--- src/rtl/classificador_gestos_if.sv ---
// Button gesture bundle between debouncer, classifier and menu FSM.
// Master drives the debounced button; slave reports gestures.
interface classificador_gestos_if;
  logic b_pulse;
  logic b_hold;
  logic short_press;
  logic long_press;
  logic double_press;
  logic busy;

  modport master (
    output b_pulse,
    output b_hold,
    input  short_press,
    input  long_press,
    input  double_press,
    input  busy
  );

  modport slave (
    input  b_pulse,
    input  b_hold,
    output short_press,
    output long_press,
    output double_press,
    output busy
  );
endinterface

--- src/rtl/classificador_gestos.sv ---
// Classifies debounced button activity as short, long or double press.
// One registered 1-cycle pulse per recognised gesture.
module classificador_gestos #(
  parameter int LONG_CYCLES = 25_000_000,
  parameter int DOUBLE_GAP  = 12_500_000,
  parameter int CNT_W       = 25
) (
  input logic clk,
  input logic rst,
  classificador_gestos_if.slave bus
);

  typedef enum logic [2:0] {
    S_IDLE,
    S_PRESSED1,
    S_LONG_HELD,
    S_WAIT2,
    S_PRESSED2
  } state_t;

  localparam logic [CNT_W-1:0] C_LONG_END =
    CNT_W'(LONG_CYCLES - 1);
  localparam logic [CNT_W-1:0] C_GAP_END =
    CNT_W'(DOUBLE_GAP - 1);

  state_t           r_state;
  state_t           w_state_nxt;
  logic [CNT_W-1:0] r_cnt;
  logic [CNT_W-1:0] w_cnt_nxt;
  logic             r_short;
  logic             r_long;
  logic             r_double;
  logic             w_short_nxt;
  logic             w_long_nxt;
  logic             w_double_nxt;

  // State, counter and gesture pulses, all cleared by reset.
  always_ff @(posedge clk or posedge rst) begin
    if (rst) begin
      r_state  <= S_IDLE;
      r_cnt    <= '0;
      r_short  <= 1'b0;
      r_long   <= 1'b0;
      r_double <= 1'b0;
    end else begin
      r_state  <= w_state_nxt;
      r_cnt    <= w_cnt_nxt;
      r_short  <= w_short_nxt;
      r_long   <= w_long_nxt;
      r_double <= w_double_nxt;
    end
  end

  // Next state; release beats timeout, second press beats gap expiry.
  always_comb begin
    w_state_nxt  = r_state;
    w_cnt_nxt    = r_cnt;
    w_short_nxt  = 1'b0;
    w_long_nxt   = 1'b0;
    w_double_nxt = 1'b0;
    unique case (r_state)
      S_IDLE: begin
        if (bus.b_pulse) begin
          w_state_nxt = S_PRESSED1;
          w_cnt_nxt   = '0;
        end
      end
      S_PRESSED1: begin
        if (!bus.b_hold) begin
          w_state_nxt = S_WAIT2;
          w_cnt_nxt   = '0;
        end else if (r_cnt == C_LONG_END) begin
          w_long_nxt  = 1'b1;
          w_state_nxt = S_LONG_HELD;
          w_cnt_nxt   = '0;
        end else begin
          w_cnt_nxt = r_cnt + 1'b1;
        end
      end
      S_LONG_HELD: begin
        if (!bus.b_hold) begin
          w_state_nxt = S_IDLE;
          w_cnt_nxt   = '0;
        end
      end
      S_WAIT2: begin
        if (bus.b_pulse) begin
          w_double_nxt = 1'b1;
          w_state_nxt  = S_PRESSED2;
          w_cnt_nxt    = '0;
        end else if (r_cnt == C_GAP_END) begin
          w_short_nxt = 1'b1;
          w_state_nxt = S_IDLE;
          w_cnt_nxt   = '0;
        end else begin
          w_cnt_nxt = r_cnt + 1'b1;
        end
      end
      S_PRESSED2: begin
        if (!bus.b_hold) begin
          w_state_nxt = S_IDLE;
          w_cnt_nxt   = '0;
        end
      end
      default: begin
        w_state_nxt = S_IDLE;
        w_cnt_nxt   = '0;
      end
    endcase
  end

  assign bus.short_press  = r_short;
  assign bus.long_press   = r_long;
  assign bus.double_press = r_double;
  assign bus.busy         = (r_state != S_IDLE);

endmodule

--- src/flat_wrapper.sv ---
// flat-port wrapper written by rule: the top's interface ports become plain ports
module classificador_gestos_flat 
#(
  parameter int LONG_CYCLES = 25_000_000,
  parameter int DOUBLE_GAP  = 12_500_000,
  parameter int CNT_W       = 25
)
  (clk, rst, bus_b_pulse, bus_b_hold, bus_short_press, bus_long_press, bus_double_press, bus_busy);
  classificador_gestos_if bus_i ();
  input logic clk;
  input logic rst;
  input wire logic [$bits(bus_i.b_pulse)-1:0] bus_b_pulse;
  input wire logic [$bits(bus_i.b_hold)-1:0] bus_b_hold;
  output wire logic [$bits(bus_i.short_press)-1:0] bus_short_press;
  output wire logic [$bits(bus_i.long_press)-1:0] bus_long_press;
  output wire logic [$bits(bus_i.double_press)-1:0] bus_double_press;
  output wire logic [$bits(bus_i.busy)-1:0] bus_busy;
  assign bus_i.b_pulse = bus_b_pulse;
  assign bus_i.b_hold = bus_b_hold;
  assign bus_short_press = bus_i.short_press;
  assign bus_long_press = bus_i.long_press;
  assign bus_double_press = bus_i.double_press;
  assign bus_busy = bus_i.busy;
  classificador_gestos #(.LONG_CYCLES(LONG_CYCLES), .DOUBLE_GAP(DOUBLE_GAP), .CNT_W(CNT_W)) u_core (.clk(clk), .rst(rst), .bus(bus_i));
endmodule
--- config.mk ---
export PLATFORM = ihp-sg13g2
export DESIGN_NAME = classificador_gestos_flat
export DESIGN_NICKNAME = d
export VERILOG_FILES = /design/src/rtl/classificador_gestos_if.sv /design/src/rtl/classificador_gestos.sv /design/src/flat_wrapper.sv
export SDC_FILE = /design/constraint.sdc
export NUM_CORES = 1
export LEC_CHECK = 0
export BUFFER_PORTS_ARGS = -buffer_cell sg13g2_buf_2
export CELL_PAD_IN_SITES_DETAIL_PLACEMENT = 1
export CELL_PAD_IN_SITES_GLOBAL_PLACEMENT = 2
export CORE_ASPECT_RATIO = 0.9
export CORE_MARGIN = 20
export CORE_UTILIZATION = 35
export DETAILED_ROUTE_END_ITERATION = 6
export PLACE_DENSITY_LB_ADDON = 0.2
export SETUP_SLACK_MARGIN = 0.2
export SLEW_MARGIN = 5
export SYNTH_ARGS = -nofsm -noshare
export SYNTH_HDL_FRONTEND = slang
export SYNTH_SLANG_ARGS = --single-unit
--- constraint.sdc ---
create_clock -name clk -period 1.9 [get_ports clk]
set_clock_uncertainty 0.1 [all_clocks]
set_input_delay 0.095 -clock clk [delete_from_list [all_inputs] [get_ports clk]]
set_output_delay 0.095 -clock clk [all_outputs]
set_load 0.1 [all_outputs]
--- ihp-sg13g2_excerpts/config.mk ---
# Some lines of ihp-sg13g2/config.mk
# A value set with ?= is a default, which the design's own settings replace.
export DONT_USE_CELLS += \
sg13g2_lgcp_1 \
sg13g2_sighold \
sg13g2_slgcp_1 \
sg13g2_dfrbp_2
export CORE_MARGIN ?= 17.5
export PLACE_DENSITY ?= 0.65
export MIN_ROUTING_LAYER    ?= Metal2
export MAX_ROUTING_LAYER    ?= Metal5
--- ihp-sg13g2_excerpts/tech.lef ---
# Some lines of ihp-sg13g2/lef/sg13g2_tech.lef
LAYER Metal1
  TYPE ROUTING ;
  DIRECTION HORIZONTAL ;
  PITCH 0.42 ;
  WIDTH 0.16 ;
END Metal1
LAYER Metal2
  TYPE ROUTING ;
  DIRECTION VERTICAL ;
  PITCH 0.48 ;
  WIDTH 0.20 ;
END Metal2
LAYER Metal3
  TYPE ROUTING ;
  DIRECTION HORIZONTAL ;
  PITCH 0.42 ;
  WIDTH 0.20 ;
END Metal3
LAYER Metal4
  TYPE ROUTING ;
  DIRECTION VERTICAL ;
  PITCH 0.48 ;
  WIDTH 0.20 ;
END Metal4
LAYER Metal5
  TYPE ROUTING ;
  DIRECTION HORIZONTAL ;
  PITCH 0.42 ;
  WIDTH 0.20 ;
END Metal5
# Some lines of ihp-sg13g2/lef/sg13g2_stdcell.lef
SITE CoreSite
  CLASS CORE ;
  SIZE 0.48 BY 3.78 ;
END CoreSite
--- ihp-sg13g2_excerpts/setRC.tcl ---
# Some lines of ihp-sg13g2/setRC.tcl
# Resistance in kohm and capacitance in pF, per um of wire. Final timing uses extracted values instead.
set_layer_rc -layer Metal2 -resistance 2.53519E-03 -capacitance 1.69121E-04
set_layer_rc -layer Metal3 -resistance 1.54329E-03 -capacitance 1.82832E-04
set_layer_rc -layer Metal4 -resistance 6.31424E-04 -capacitance 1.66454E-04
set_layer_rc -layer Metal5 -resistance 6.84051E-04 -capacitance 8.57431E-05
set_wire_rc -signal -resistance 2.07259E-03 -capacitance 1.73072E-04
set_wire_rc -clock -resistance 2.48603E-03 -capacitance 1.44812E-04
--- ihp-sg13g2_excerpts/cells.lib ---
/* Parts of the Liberty data used for synthesis and timing (excerpt, values as in the source).
   Cells: for some kinds of gate, the type with the most instances after synthesis of the first run.
   It also covers part of the worst setup path after layout of the first run. Some of that path's
   arcs have their delay table, with only the index points near the path's slews and loads. Where
   several tables fit an arc's edges, the slowest sets its delay; tables that set no delay on this
   path are left out. Further tables are examples, with their first few index points only. Other
   cells, attributes and tables are omitted. */
/* ihp-sg13g2/lib/sg13g2_stdcell_typ_1p20V_25C.lib */
library (sg13g2_stdcell_typ_1p20V_25C) {
  delay_model : table_lookup;
  capacitive_load_unit (1,pf);
  leakage_power_unit : "1pW";
  time_unit : "1ns";
  voltage_unit : "1V";
  nom_temperature : 25;
  nom_voltage : 1.2;
  operating_conditions (sg13g2_stdcell_typ_1p20V_25C) {
    process : 1;
    temperature : 25;
    voltage : 1.2;
  }
  power_lut_template (POWER_7x7ds1) {
    variable_1 : input_transition_time;
    variable_2 : total_output_net_capacitance;
  }
  lu_table_template (TIMING_DELAY_7x7ds1) {
    variable_1 : input_net_transition;
    variable_2 : total_output_net_capacitance;
  }
  power_lut_template (passive_POWER_7x1ds1) {
    variable_1 : input_transition_time;
  }
  cell (sg13g2_a21oi_1) {
    area : 9.072;
    cell_leakage_power : 114.477;
    pin (Y) {
      direction : "output";
      function : "!((A1*A2)+B1)";
    }
    pin (A1) {
      direction : "input";
      capacitance : 0.00301392;
    }
    pin (A2) {
      direction : "input";
      capacitance : 0.00304949;
    }
    pin (B1) {
      direction : "input";
      capacitance : 0.00287829;
    }
  }
  cell (sg13g2_a221oi_1) {
    area : 14.5152;
    pin (Y) {
      direction : "output";
      function : "!((A1*A2)+(B1*B2)+C1)";
      timing () {
        related_pin : "B2";
        timing_sense : negative_unate;
        timing_type : combinational;
        when : "(A1 * !A2 * B1 * !C1)";
        cell_rise (TIMING_DELAY_7x7ds1) {
          index_1 ("0.0186, 0.0966, 0.174");
          index_2 ("0.001, 0.0234");
          values ( \
            "0.107336, 0.3069", \
            "0.136267, 0.33759", \
            "0.157489, 0.364341" \
          );
        }
      }
    }
    pin (A1) {
      direction : "input";
      capacitance : 0.00296655;
    }
    pin (A2) {
      direction : "input";
      capacitance : 0.00300247;
    }
    pin (B1) {
      direction : "input";
      capacitance : 0.00292453;
    }
    pin (B2) {
      direction : "input";
      capacitance : 0.00302059;
    }
    pin (C1) {
      direction : "input";
      capacitance : 0.0028559;
    }
  }
  cell (sg13g2_and3_1) {
    area : 12.7008;
    pin (X) {
      direction : "output";
      function : "(A*B*C)";
      timing () {
        related_pin : "C";
        timing_sense : positive_unate;
        timing_type : combinational;
        cell_rise (TIMING_DELAY_7x7ds1) {
          index_1 ("0.0966, 0.174");
          index_2 ("0.0234, 0.039, 0.0648");
          values ( \
            "0.208011, 0.252019, 0.323793", \
            "0.230248, 0.274508, 0.346346" \
          );
        }
      }
    }
    pin (A) {
      direction : "input";
      capacitance : 0.00253572;
    }
    pin (B) {
      direction : "input";
      capacitance : 0.00251441;
    }
    pin (C) {
      direction : "input";
      capacitance : 0.00252248;
    }
  }
  cell (sg13g2_buf_1) {
    area : 7.2576;
    pin (X) {
      direction : "output";
      function : "A";
      timing () {
        related_pin : "A";
        timing_sense : positive_unate;
        timing_type : combinational;
        cell_rise (TIMING_DELAY_7x7ds1) {
          index_1 ("0.0966, 0.174");
          index_2 ("0.0234, 0.039");
          values ( \
            "0.149228, 0.192875", \
            "0.170779, 0.214343" \
          );
        }
      }
    }
    pin (A) {
      direction : "input";
      capacitance : 0.00226339;
    }
  }
  cell (sg13g2_dfrbpq_1) {
    area : 48.9888;
    cell_leakage_power : 510.516;
    pin (Q) {
      direction : "output";
      function : "IQ";
    }
    pin (CLK) {
      direction : "input";
      capacitance : 0.00276968;
      internal_power () {
        rise_power (passive_POWER_7x1ds1) {
          index_1 ("0.0186, 0.0966");
          values ( \
            "0.0110468, 0.0106605" \
          );
        }
      }
    }
    pin (D) {
      direction : "input";
      capacitance : 0.00141962;
    }
    pin (RESET_B) {
      direction : "input";
      capacitance : 0.00508666;
    }
    ff (IQ,IQN) {
      clear : "RESET_B'";
      clocked_on : "CLK";
      next_state : "D";
    }
  }
  cell (sg13g2_nor2_1) {
    area : 7.2576;
    pin (Y) {
      direction : "output";
      function : "!(A+B)";
      timing () {
        related_pin : "A";
        timing_sense : negative_unate;
        timing_type : combinational;
        cell_fall (TIMING_DELAY_7x7ds1) {
          index_1 ("0.0966, 0.174");
          index_2 ("0.001, 0.0234, 0.039");
          values ( \
            "0.0514367, 0.123247, 0.160424", \
            "0.0665129, 0.158645, 0.202051" \
          );
        }
      }
    }
    pin (A) {
      direction : "input";
      capacitance : 0.00304068;
    }
    pin (B) {
      direction : "input";
      capacitance : 0.00291906;
    }
  }
  cell (sg13g2_o21ai_1) {
    area : 9.072;
    cell_leakage_power : 126.64;
    pin (Y) {
      direction : "output";
      function : "!((A1+A2)*B1)";
      internal_power () {
        related_pin : "B1";
        rise_power (POWER_7x7ds1) {
          index_1 ("0.0186, 0.0966, 0.174");
          index_2 ("0.001, 0.0234");
          values ( \
            "0.00172614, 0.00224959", \
            "0.00156982, 0.00200902", \
            "0.00172095, 0.00186158" \
          );
        }
      }
    }
    pin (A1) {
      direction : "input";
      capacitance : 0.00337155;
    }
    pin (A2) {
      direction : "input";
      capacitance : 0.0033406;
    }
    pin (B1) {
      direction : "input";
      capacitance : 0.00320963;
    }
  }
  cell (sg13g2_or4_1) {
    area : 14.5152;
    pin (X) {
      direction : "output";
      function : "(A+B+C+D)";
      timing () {
        related_pin : "B";
        timing_sense : positive_unate;
        timing_type : combinational;
        cell_fall (TIMING_DELAY_7x7ds1) {
          index_1 ("0.0186, 0.0966, 0.174");
          index_2 ("0.001, 0.0234, 0.039");
          values ( \
            "0.181325, 0.268258, 0.309495", \
            "0.207851, 0.294941, 0.336359", \
            "0.227657, 0.315357, 0.35701" \
          );
        }
      }
    }
    pin (A) {
      direction : "input";
      capacitance : 0.00258785;
    }
    pin (B) {
      direction : "input";
      capacitance : 0.00249715;
    }
    pin (C) {
      direction : "input";
      capacitance : 0.00246439;
    }
    pin (D) {
      direction : "input";
      capacitance : 0.00238229;
    }
  }
}
## Word level (Yosys, flattened, before mapping)

Index checks and enable logic that the tools add are counted.
W data, S select, Z words.

- Flip-flop bits (word level): 31
- Latch bits: 0
- Memory bits (writable): 0
- Bits in read-only memories: 0
- Input port bits: 4
- Output and inout bits: 4
- Word-level logic and storage cells: 43
- Memories: 0

- Add/sub/neg operators: 1
- Multiply operators: 0
- Divide/modulo/power cells: 0
- $lt $le $gt $ge: 0
- Eq/ne operators: 10
- Shift-type cells: 0
- Multiplexer cells: 22
- Bitwise logic cells: 0
- Reductions and logical operators: 5

Operators with widths:

| operator | number |
|---|---|
| $mux W25 | 6 |
| $pmux W25 S4 | 1 |
| $add A25 B1 Y25 const B | 1 |
| $eq A25 B24 Y1 const B | 1 |
| $eq A25 B25 Y1 const B | 1 |
| $mux W3 | 6 |
| $pmux W3 S4 | 1 |
| $mux W1 | 8 |
| $eq A3 B2 Y1 const B | 2 |
| $ne A3 B2 Y1 const B | 2 |
| $ne A2 B2 Y1 const B | 2 |
| $reduce_and A4 Y1 | 1 |
| $eq A3 B1 Y1 const B | 1 |
| $eq A3 B3 Y1 const B | 1 |
| $logic_not A3 Y1 | 1 |
| $reduce_bool A3 Y1 | 1 |
| $reduce_and A2 Y1 | 1 |
| $reduce_or A2 Y1 | 1 |

## Depth between registers and ports, before layout

Gate-level depths: netlist of the first run.

- Depth in word-level cells: 4
- Gate-level depth with buffers: 7
- Gate-level depth less buffers: 5

## Worst setup path after synthesis of the first run

Ideal clock, no wire load.

- Kind: register to register
- Start point: register u_core.r_cnt[0]
- End point: register u_core.r_cnt[19]
- Setup time: 125 ps
- Arrival: 1,187 ps
- Data required time: 1,675 ps
- Path slack: 488 ps
- Cell stages (with the launch flop): 8
- Buffers on the path: 2
- Path through: dfrbpq_1 and3_1 buf_2 and4_2 nand4_1 a221oi_1 buf_2 a21oi_1

- Longest elaborated chain between the ends: 4
- Elaborated cells on any way between the ends: 8
- Classes of those cells: add/sub: 1; eq/ne: 2; mux: 5

RTL lines:

| element | RTL line | RTL |
|---|---|---|
| from (decl) | classificador_gestos.sv:28 | `logic [CNT_W-1:0] r_cnt;` |
| from (signal assigned) | classificador_gestos.sv:47 | `r_cnt <= w_cnt_nxt;` |
| $add A25 B1 Y25, or another cell as far along | classificador_gestos.sv:77, classificador_gestos.sv:96 |  |
| $mux W25 (on tied branches) | classificador_gestos.sv:72, classificador_gestos.sv:91 |  |
| $mux W25 (on tied branches) | classificador_gestos.sv:69, classificador_gestos.sv:87 |  |
| $pmux W25 S4 * | classificador_gestos.sv:61 | `unique case (r_state)` |

Every way passes the cells marked *; elsewhere a longest branch is shown, timed or not.
A chain may end at the register's enable or synchronous reset.

## Final worst setup path of the first run

- Start point: register u_core.r_cnt[2]
- End point: register u_core.r_cnt[12]

Same word-level chain as after synthesis.

## Use of the excerpt's cells after synthesis of the first run

Instances and area:

| library cell | number | area (um^2) |
|---|---|---|
| dfrbpq_1 | 31 | 1,518.7 |
| o21ai_1 | 31 | 281.2 |
| a21oi_1 | 22 | 199.6 |
| nor2_1 | 13 | 94.3 |
| buf_1 | 7 | 50.8 |
| and3_1 | 3 | 38.1 |
| a221oi_1 | 2 | 29.0 |
| or4_1 | 1 | 14.5 |
| other types (18) | 101 | 999.6 |
| total | 211 | 3,225.9 |

## Slew, load and delay along the final worst setup path of the first run

With extracted wires. A load is pins plus wire; the timer also models wire resistance, so a delay can differ from the table's value at that load.

- Kind: register to register
- Launch clock arrival: 0.2239 ns

Arc by arc:

| library cell | pins | transitions | input wire delay (ns) | input transition (ns) | load capacitance (pF) | arc delay (ns) |
|---|---|---|---|---|---|---|
| dfrbpq_1 | CLK->Q | rise->rise | 0.0000 | 0.0374 | 0.0257 | 0.2371 |
| and3_1 | C->X | rise->rise | 0.0002 | 0.1102 | 0.0259 | 0.2187 |
| nand3_1 | A->Y | rise->fall | 0.0003 | 0.1168 | 0.0139 | 0.1615 |
| or4_1 | B->X | fall->fall | 0.0002 | 0.1444 | 0.0169 | 0.2821 |
| a221oi_1 | B2->Y | fall->rise | 0.0001 | 0.0889 | 0.0027 | 0.1491 |
| buf_1 | A->X | rise->rise | 0.0000 | 0.1080 | 0.0376 | 0.1915 |
| nor2_1 | A->Y | rise->fall | 0.0007 | 0.1586 | 0.0041 | 0.0756 |

- Arrival: 1.5411 ns
- Data required time: 1.9072 ns
- Path slack: 0.3662 ns

==> results_dict.tcl, run 1 <==
set metrics [dict create \
    layout_min_cycle_time_ns 1.53 \
    max-slew-margin-rel 0.902 \
    hold_violations 0 \
    cts_root_buffer "buf_4" \
    dieArea_um2 18500 \
    cap_violations 0 \
    antenna_left 0 \
    wl_mm 6.58 \
    wl_metal2_mm 3.45 \
    layout-drive-gt1-share 0.0890 \
    end_kind "flip-flop" \
    routed.top_layer "Metal4" \
    rsz0062_at_grt "no" \
    setup_tns_ns 0 \
    final_nets 241 \
    hpwl_mm 4.89 \
    grt_max_degree 9 \
    worstPathMaxFanout 7 \
    via_per_inst 6.97 \
    synthToLayoutAreaGrowth_pct 8.77 \
    coreArea_um2 8760 \
    cts_made_buffers 9 \
    start_kind "flip-flop" \
    metal4WireLength_um 21 \
    drtIter0Drc 137 \
    power.density_nw_per_um2 492 \
    power_leakage_nw 318 \
    syn_nets 215 \
    drv_fanout 0 \
    cts.path.max_buffers 2 \
    hold_class "input pin to flip-flop" \
    h-tree-depth 3 \
    status "finished clean" \
    final_util 0.400 \
    setup_viol 0 \
    taps 0 \
    start_util 0.368 \
    pre_cts_slack_ns 0.297 \
    clock_sinks 31 \
    critPathRequiredTime_ns 1.91 \
    die_h_um 131 \
    fp.dieW_um 141 \
    max_freq_mhz 652 \
    grt_pass1_wl_mm 10.6 \
    routedWlPerCell_um 27.9 \
    route.detailed.drc 0 \
    place.gp.congestion 0.478 \
    clock_latency_ns 0.23 \
    diodes 0 \
    first_pass_iters 4 \
    grt_pass1_vias 1747 \
    slew_viol_final 0 \
    grt_util_all_layers 0.0505 \
    path_clk_slew_ns 0.04 \
    synth-seq-cells 31 \
    seq_area_frac_synth 0.471 \
    post-route-period-util 0.807 \
    io_pins 8 \
    routed-via-count 1646 \
    antenna_found_initial 0 \
    post-route-worst-setup-slack_ns 0.366 \
    syn_inst 211 \
    route.metal3.wl_mm 3.11 \
    syn_avg_cell_area_um2 15.3 \
    crit_type "flip-flop to flip-flop" \
    portBuffers 7 \
    vdd_drop_max_mv 3.80 \
    worst_pin_slew_ns 0.246 \
    arrival_ns 1.54 \
    synth.distinct_cells 26 \
    cts_tree "done" \
    synth_area_um2 3230 \
    grt-ovfl-total 0 \
    fp-row-count 23 \
    synth-warning-count 1 \
]
-- flip-flops by register name (all words and copies together), names as in the netlist --
signal                   flops
u_core.r_state               3
u_core.bus.short_press       1
u_core.r_cnt                25
u_core.bus.double_press      1
u_core.bus.long_press        1
-- cell type report --
cell class | instances | area [µm²]
repair buffers | 25 | 214
fillers | 623 | 5250
clock inverters | 1 | 5.44
flip-flops and latches | 31 | 1520
clock buffers | 9 | 131
multi-input cells | 163 | 1600
inverters | 7 | 38.1
-- critical path: stages, from the launching register on --
cell and delay (ns):
dfrbpq_1 0.24, and3_1 0.22, nand3_1 0.16, or4_1 0.28
a221oi_1 0.15, buf_1 0.19, nor2_1 0.08
-- layout by cell type, fill, tap and decap left out, drive strengths merged --
cell,synthesis,routed
a21o,1,1
a21oi,22,22
a221oi,2,2
a22oi,4,4
and2,8,8
and3,3,3
and4,3,3
buf,10,33
dfrbpq,31,31
dlygate4sd3,0,1
inv,7,8
nand2,15,15
nand2b,3,3
nand3,9,9
nand3b,3,3
nand4,12,12
nor2,13,13
nor2b,4,4
nor3,3,3
nor4,5,5
o21ai,31,31
or2,4,4
or3,15,15
or4,1,1
xnor2,2,2
-- repair_timing --
item,4_1_cts,5_1_grt
resized for setup,0,1
setup endpoints to repair,0,12
hold buffers,1,0
setup buffers,0,2
hold endpoints to repair,1,0
-- through the flow --
step / hold WS, ns / total power (W) / cells / area [µm²]
after floorplan: 0.0982 / 0.00127 / 211 / 3230
after detailed placement: 0.202 / 0.00139 / 223 / 3330
final: 0.0237 / 0.00173 / 236 / 3510
after global placement: 0.197 / 0.00139 / 223 / 3330
after CTS: 0.0145 / 0.00173 / 234 / 3480
after global routing: 0.0286 / 0.00181 / 236 / 3510
-- report_power, final --
part / internal, W / total, W / switching, W
logic: 0.000117 / 0.000399 / 0.000282
clock network: 0.000174 / 0.000334 / 0.000160
registers: 0.000955 / 0.000993 / 0.0000386
total: 0.00125 / 0.00173 / 0.000480
-- layer usage --
layer   up-vias  global-route usage
Metal2      796               0.119
Metal4        0                   0
Metal5        -                   0
Metal1      844                   -
Metal3        6              0.0869
-- synth_stat cells (all sizes together) --
cell,n,area share
a21o,1,0.0039
dfrbpq,31,0.47
a22oi,4,0.013
nand2,15,0.034
xnor2,2,0.0090
inv,7,0.012
or3,15,0.059
nand4,12,0.040
nor2,13,0.029
nor3,3,0.0084
nor2b,4,0.011
and4,3,0.014
nor4,5,0.017
or2,4,0.011
o21ai,31,0.087
and2,8,0.022
nand3b,3,0.012
and3,3,0.012
nand2b,3,0.0084
a21oi,22,0.062
or4,1,0.0045
nand3,9,0.025
buf,10,0.024
a221oi,2,0.0090
-- path summary, 6_finish.rpt --
kind / start / end / slack [ns] / depth (start not counted)
worst min register to register: u_core.r_cnt[19] / u_core.r_cnt[19] / 0.25 / 2
worst max-delay path: u_core.r_cnt[2] / u_core.r_cnt[12] / 0.37 / 6
max in group asynchronous: rst / u_core.r_cnt[3] / 1.15 / 4
worst min-delay path: bus_b_hold / u_core.r_state[0] / 0.02 / 4
worst max register to register: u_core.r_cnt[2] / u_core.r_cnt[12] / 0.37 / 6
min in group asynchronous: rst / u_core.r_cnt[18] / 0.14 / 2
-- cells by family after synthesis --
| family | after synthesis | synth area share |
|---|---|---|
| xor gates and xnor gates | 2 | 0.00900 |
| and+or+nand+nor | 101 | 0.309 |
| AOI/OAI and AO/OA | 60 | 0.175 |
| DFF | 31 | 0.471 |
| buffers and inverters | 17 | 0.0360 |
(Power assumes the default switching activity.)
==> inputs of run 2 (changes only) <==
==> constraint.sdc (replaced) <==
create_clock -name clk -period 1.45 [get_ports clk]
set_clock_uncertainty 0.1 [all_clocks]
set_input_delay 0.0725 -clock clk [delete_from_list [all_inputs] [get_ports clk]]
set_output_delay 0.0725 -clock clk [all_outputs]
set_load 0.1 [all_outputs]
==> results_dict.tcl, run 2 (synthesis results as in run 1) <==
set metrics [dict create \
    crit_type "flip-flop to flip-flop" \
    antenna_left 0 \
    grt_pass1_vias 1917 \
    cts_root_buffer "buf_4" \
    io_pins 8 \
    portBuffers 7 \
    fp-row-count 23 \
    route.detailed.drc 0 \
    p_switching_w 0.000840 \
    end_kind "flip-flop" \
    hold_violations 0 \
    reg_top3 "u_core.r_cnt: 25 flops, u_core.r_state: 3 flops" \
    die_h_um 131 \
    vdd_drop_max_mv 4.73 \
    drtIter0Drc 148 \
    grt_pass1_wl_mm 12.5 \
    place.gp.congestion 0.462 \
    hold_class "input pin to flip-flop" \
    max_freq_mhz 692 \
    routed-via-count 1984 \
    largest_reg_flops 25 \
    routedWlPerCell_um 28.6 \
    rsz0062_at_grt "yes" \
    p_seq_frac 0.466 \
    worst_pin_slew_ns 0.262 \
    pre_cts_slack_ns 0.0314 \
    power_leakage_nw 269 \
    wl_mm 8.47 \
    layout_min_cycle_time_ns 1.45 \
    regArea_um2 1550 \
    final_common_cell "buf_1" \
    post-route-period-util 0.997 \
    combPwrFrac 0.350 \
    post-route-worst-setup-slack_ns 0.00440 \
    multi_input_area_um2 1760 \
    layout-drive-gt1-share 0.301 \
    start_util 0.368 \
    arrival_ns 1.45 \
    via_per_inst 6.70 \
    diodes 0 \
    cts.path.max_buffers 2 \
    cts_made_buffers 9 \
    top_register "u_core.r_cnt" \
    antenna_found_initial 0 \
    status "finished clean" \
    hpwl_mm 5.47 \
    h-tree-depth 3 \
    clock_sinks 31 \
    cap_violations 0 \
    place_inst 239 \
    max-slew-margin-rel 0.896 \
    worstPathMaxFanout 7 \
    netSwitchingFraction 0.299 \
    grt_util_all_layers 0.0609 \
    taps 0 \
    fill_cells 624 \
    grt-ovfl-total 0 \
    critPathRequiredTime_ns 1.45 \
    synthToLayoutAreaGrowth_pct 34.5 \
    setup_viol 0 \
    start_kind "flip-flop" \
    cts_tree "done" \
    final-instance-count-excl-fill 296 \
    first_pass_iters 4 \
    total_power_w 0.00281 \
    path_clk_slew_ns 0.04 \
    clock_latency_ns 0.23 \
    grt_max_degree 9 \
    fp.dieW_um 141 \
    slew_viol_final 0 \
    power.density_nw_per_um2 648 \
    final_nets 295 \
    drv_fanout 0 \
    clkPwrFrac 0.183 \
    p_int_w 0.00197 \
    dieArea_um2 18500 \
    final_cell_mix "buf_1, o21ai_1, dfrbpq_2" \
    coreArea_um2 8760 \
]
==> run 2: cell count changes in the layout (fill, tap and decap cells not counted), sizes merged <==
cell         before  now
buf              33   92
dlygate4sd3       1    2
==> run 2: final timing paths <==
| path | cells after the start | slack [ns] | start | end |
|---|---|---|---|---|
| min reg2reg | 1 | 0.24 | u_core.r_state[1] | u_core.bus.double_press |
| max reg2reg | 7 | 0.004 | u_core.r_cnt[16] | u_core.r_cnt[20] |
| max in group asynchronous | 3 | 0.83 | rst | u_core.r_cnt[18] |
| min in group asynchronous | 2 | 0.09 | rst | u_core.r_cnt[11] |
| min | 3 | 0.03 | bus_b_hold | u_core.r_state[1] |
| max | 7 | 0.004 | u_core.r_cnt[16] | u_core.r_cnt[20] |
==> run 2: final cells by class <==
class,instances,area share
clock inverters,1,0.00125
clock buffers,15,0.0402
multi-input cells,163,0.405
repair buffers,79,0.187
flip-flops and latches,31,0.358
inverters,7,0.00920
==> run 2: metal layers <==
| layer | vias up | wire, µm | GRT usage |
|---|---|---|---|
| Metal3 | 42 | 3710 | 0.0967 |
| Metal1 | 962 | - | - |
| Metal4 | 0 | 163 | 0 |
| Metal2 | 980 | 4600 | 0.153 |
| Metal5 | - | 0 | 0 |
==> run 2: what timing repair did <==
action | in CTS | in global routing
endpoints found under the hold margin | 2 | 0
hold buffers | 2 | 0
setup buffers | 24 | 15
endpoints found under the setup margin | 27 | 28
resized for setup | 32 | 41
pin swaps | 18 | 12
==> run 2: power by group through the flow <==
| stage | clock network [W] | registers (W) | logic [W] |
|---|---|---|---|
| after floorplan | 0 | 0.00132 | 0.000352 |
| after global placement | 0 | 0.00132 | 0.000550 |
| after detailed placement | 0 | 0.00132 | 0.000568 |
| after CTS | 0.000521 | 0.00130 | 0.000683 |
| final | 0.000516 | 0.00131 | 0.000984 |
| after global routing | 0.000561 | 0.00132 | 0.00105 |
==> run 2: metrics by stage <==
| step | util | instance area, µm² | hold slack (ns) | TNS, ns |
|---|---|---|---|---|
| after floorplan | - | 3240 | 0.0757 | 0 |
| after global placement | 0.395 | 3470 | 0.165 | 0 |
| after detailed placement | 0.395 | 3470 | 0.177 | 0 |
| after CTS | 0.453 | 3970 | 0.000584 | 0 |
| after global routing | 0.495 | 4340 | 0.0183 | -0.505 |
| final | 0.495 | 4340 | 0.0285 | 0 |
==> run 2: worst max-delay path, cell delays in order, from the launching register on <==
cell	delay, ns
dfrbpq_1	0.22
nor2_1	0.09
nand4_1	0.19
or4_1	0.27
buf_1	0.09
a221oi_1	0.14
buf_4	0.17
a21oi_2	0.04
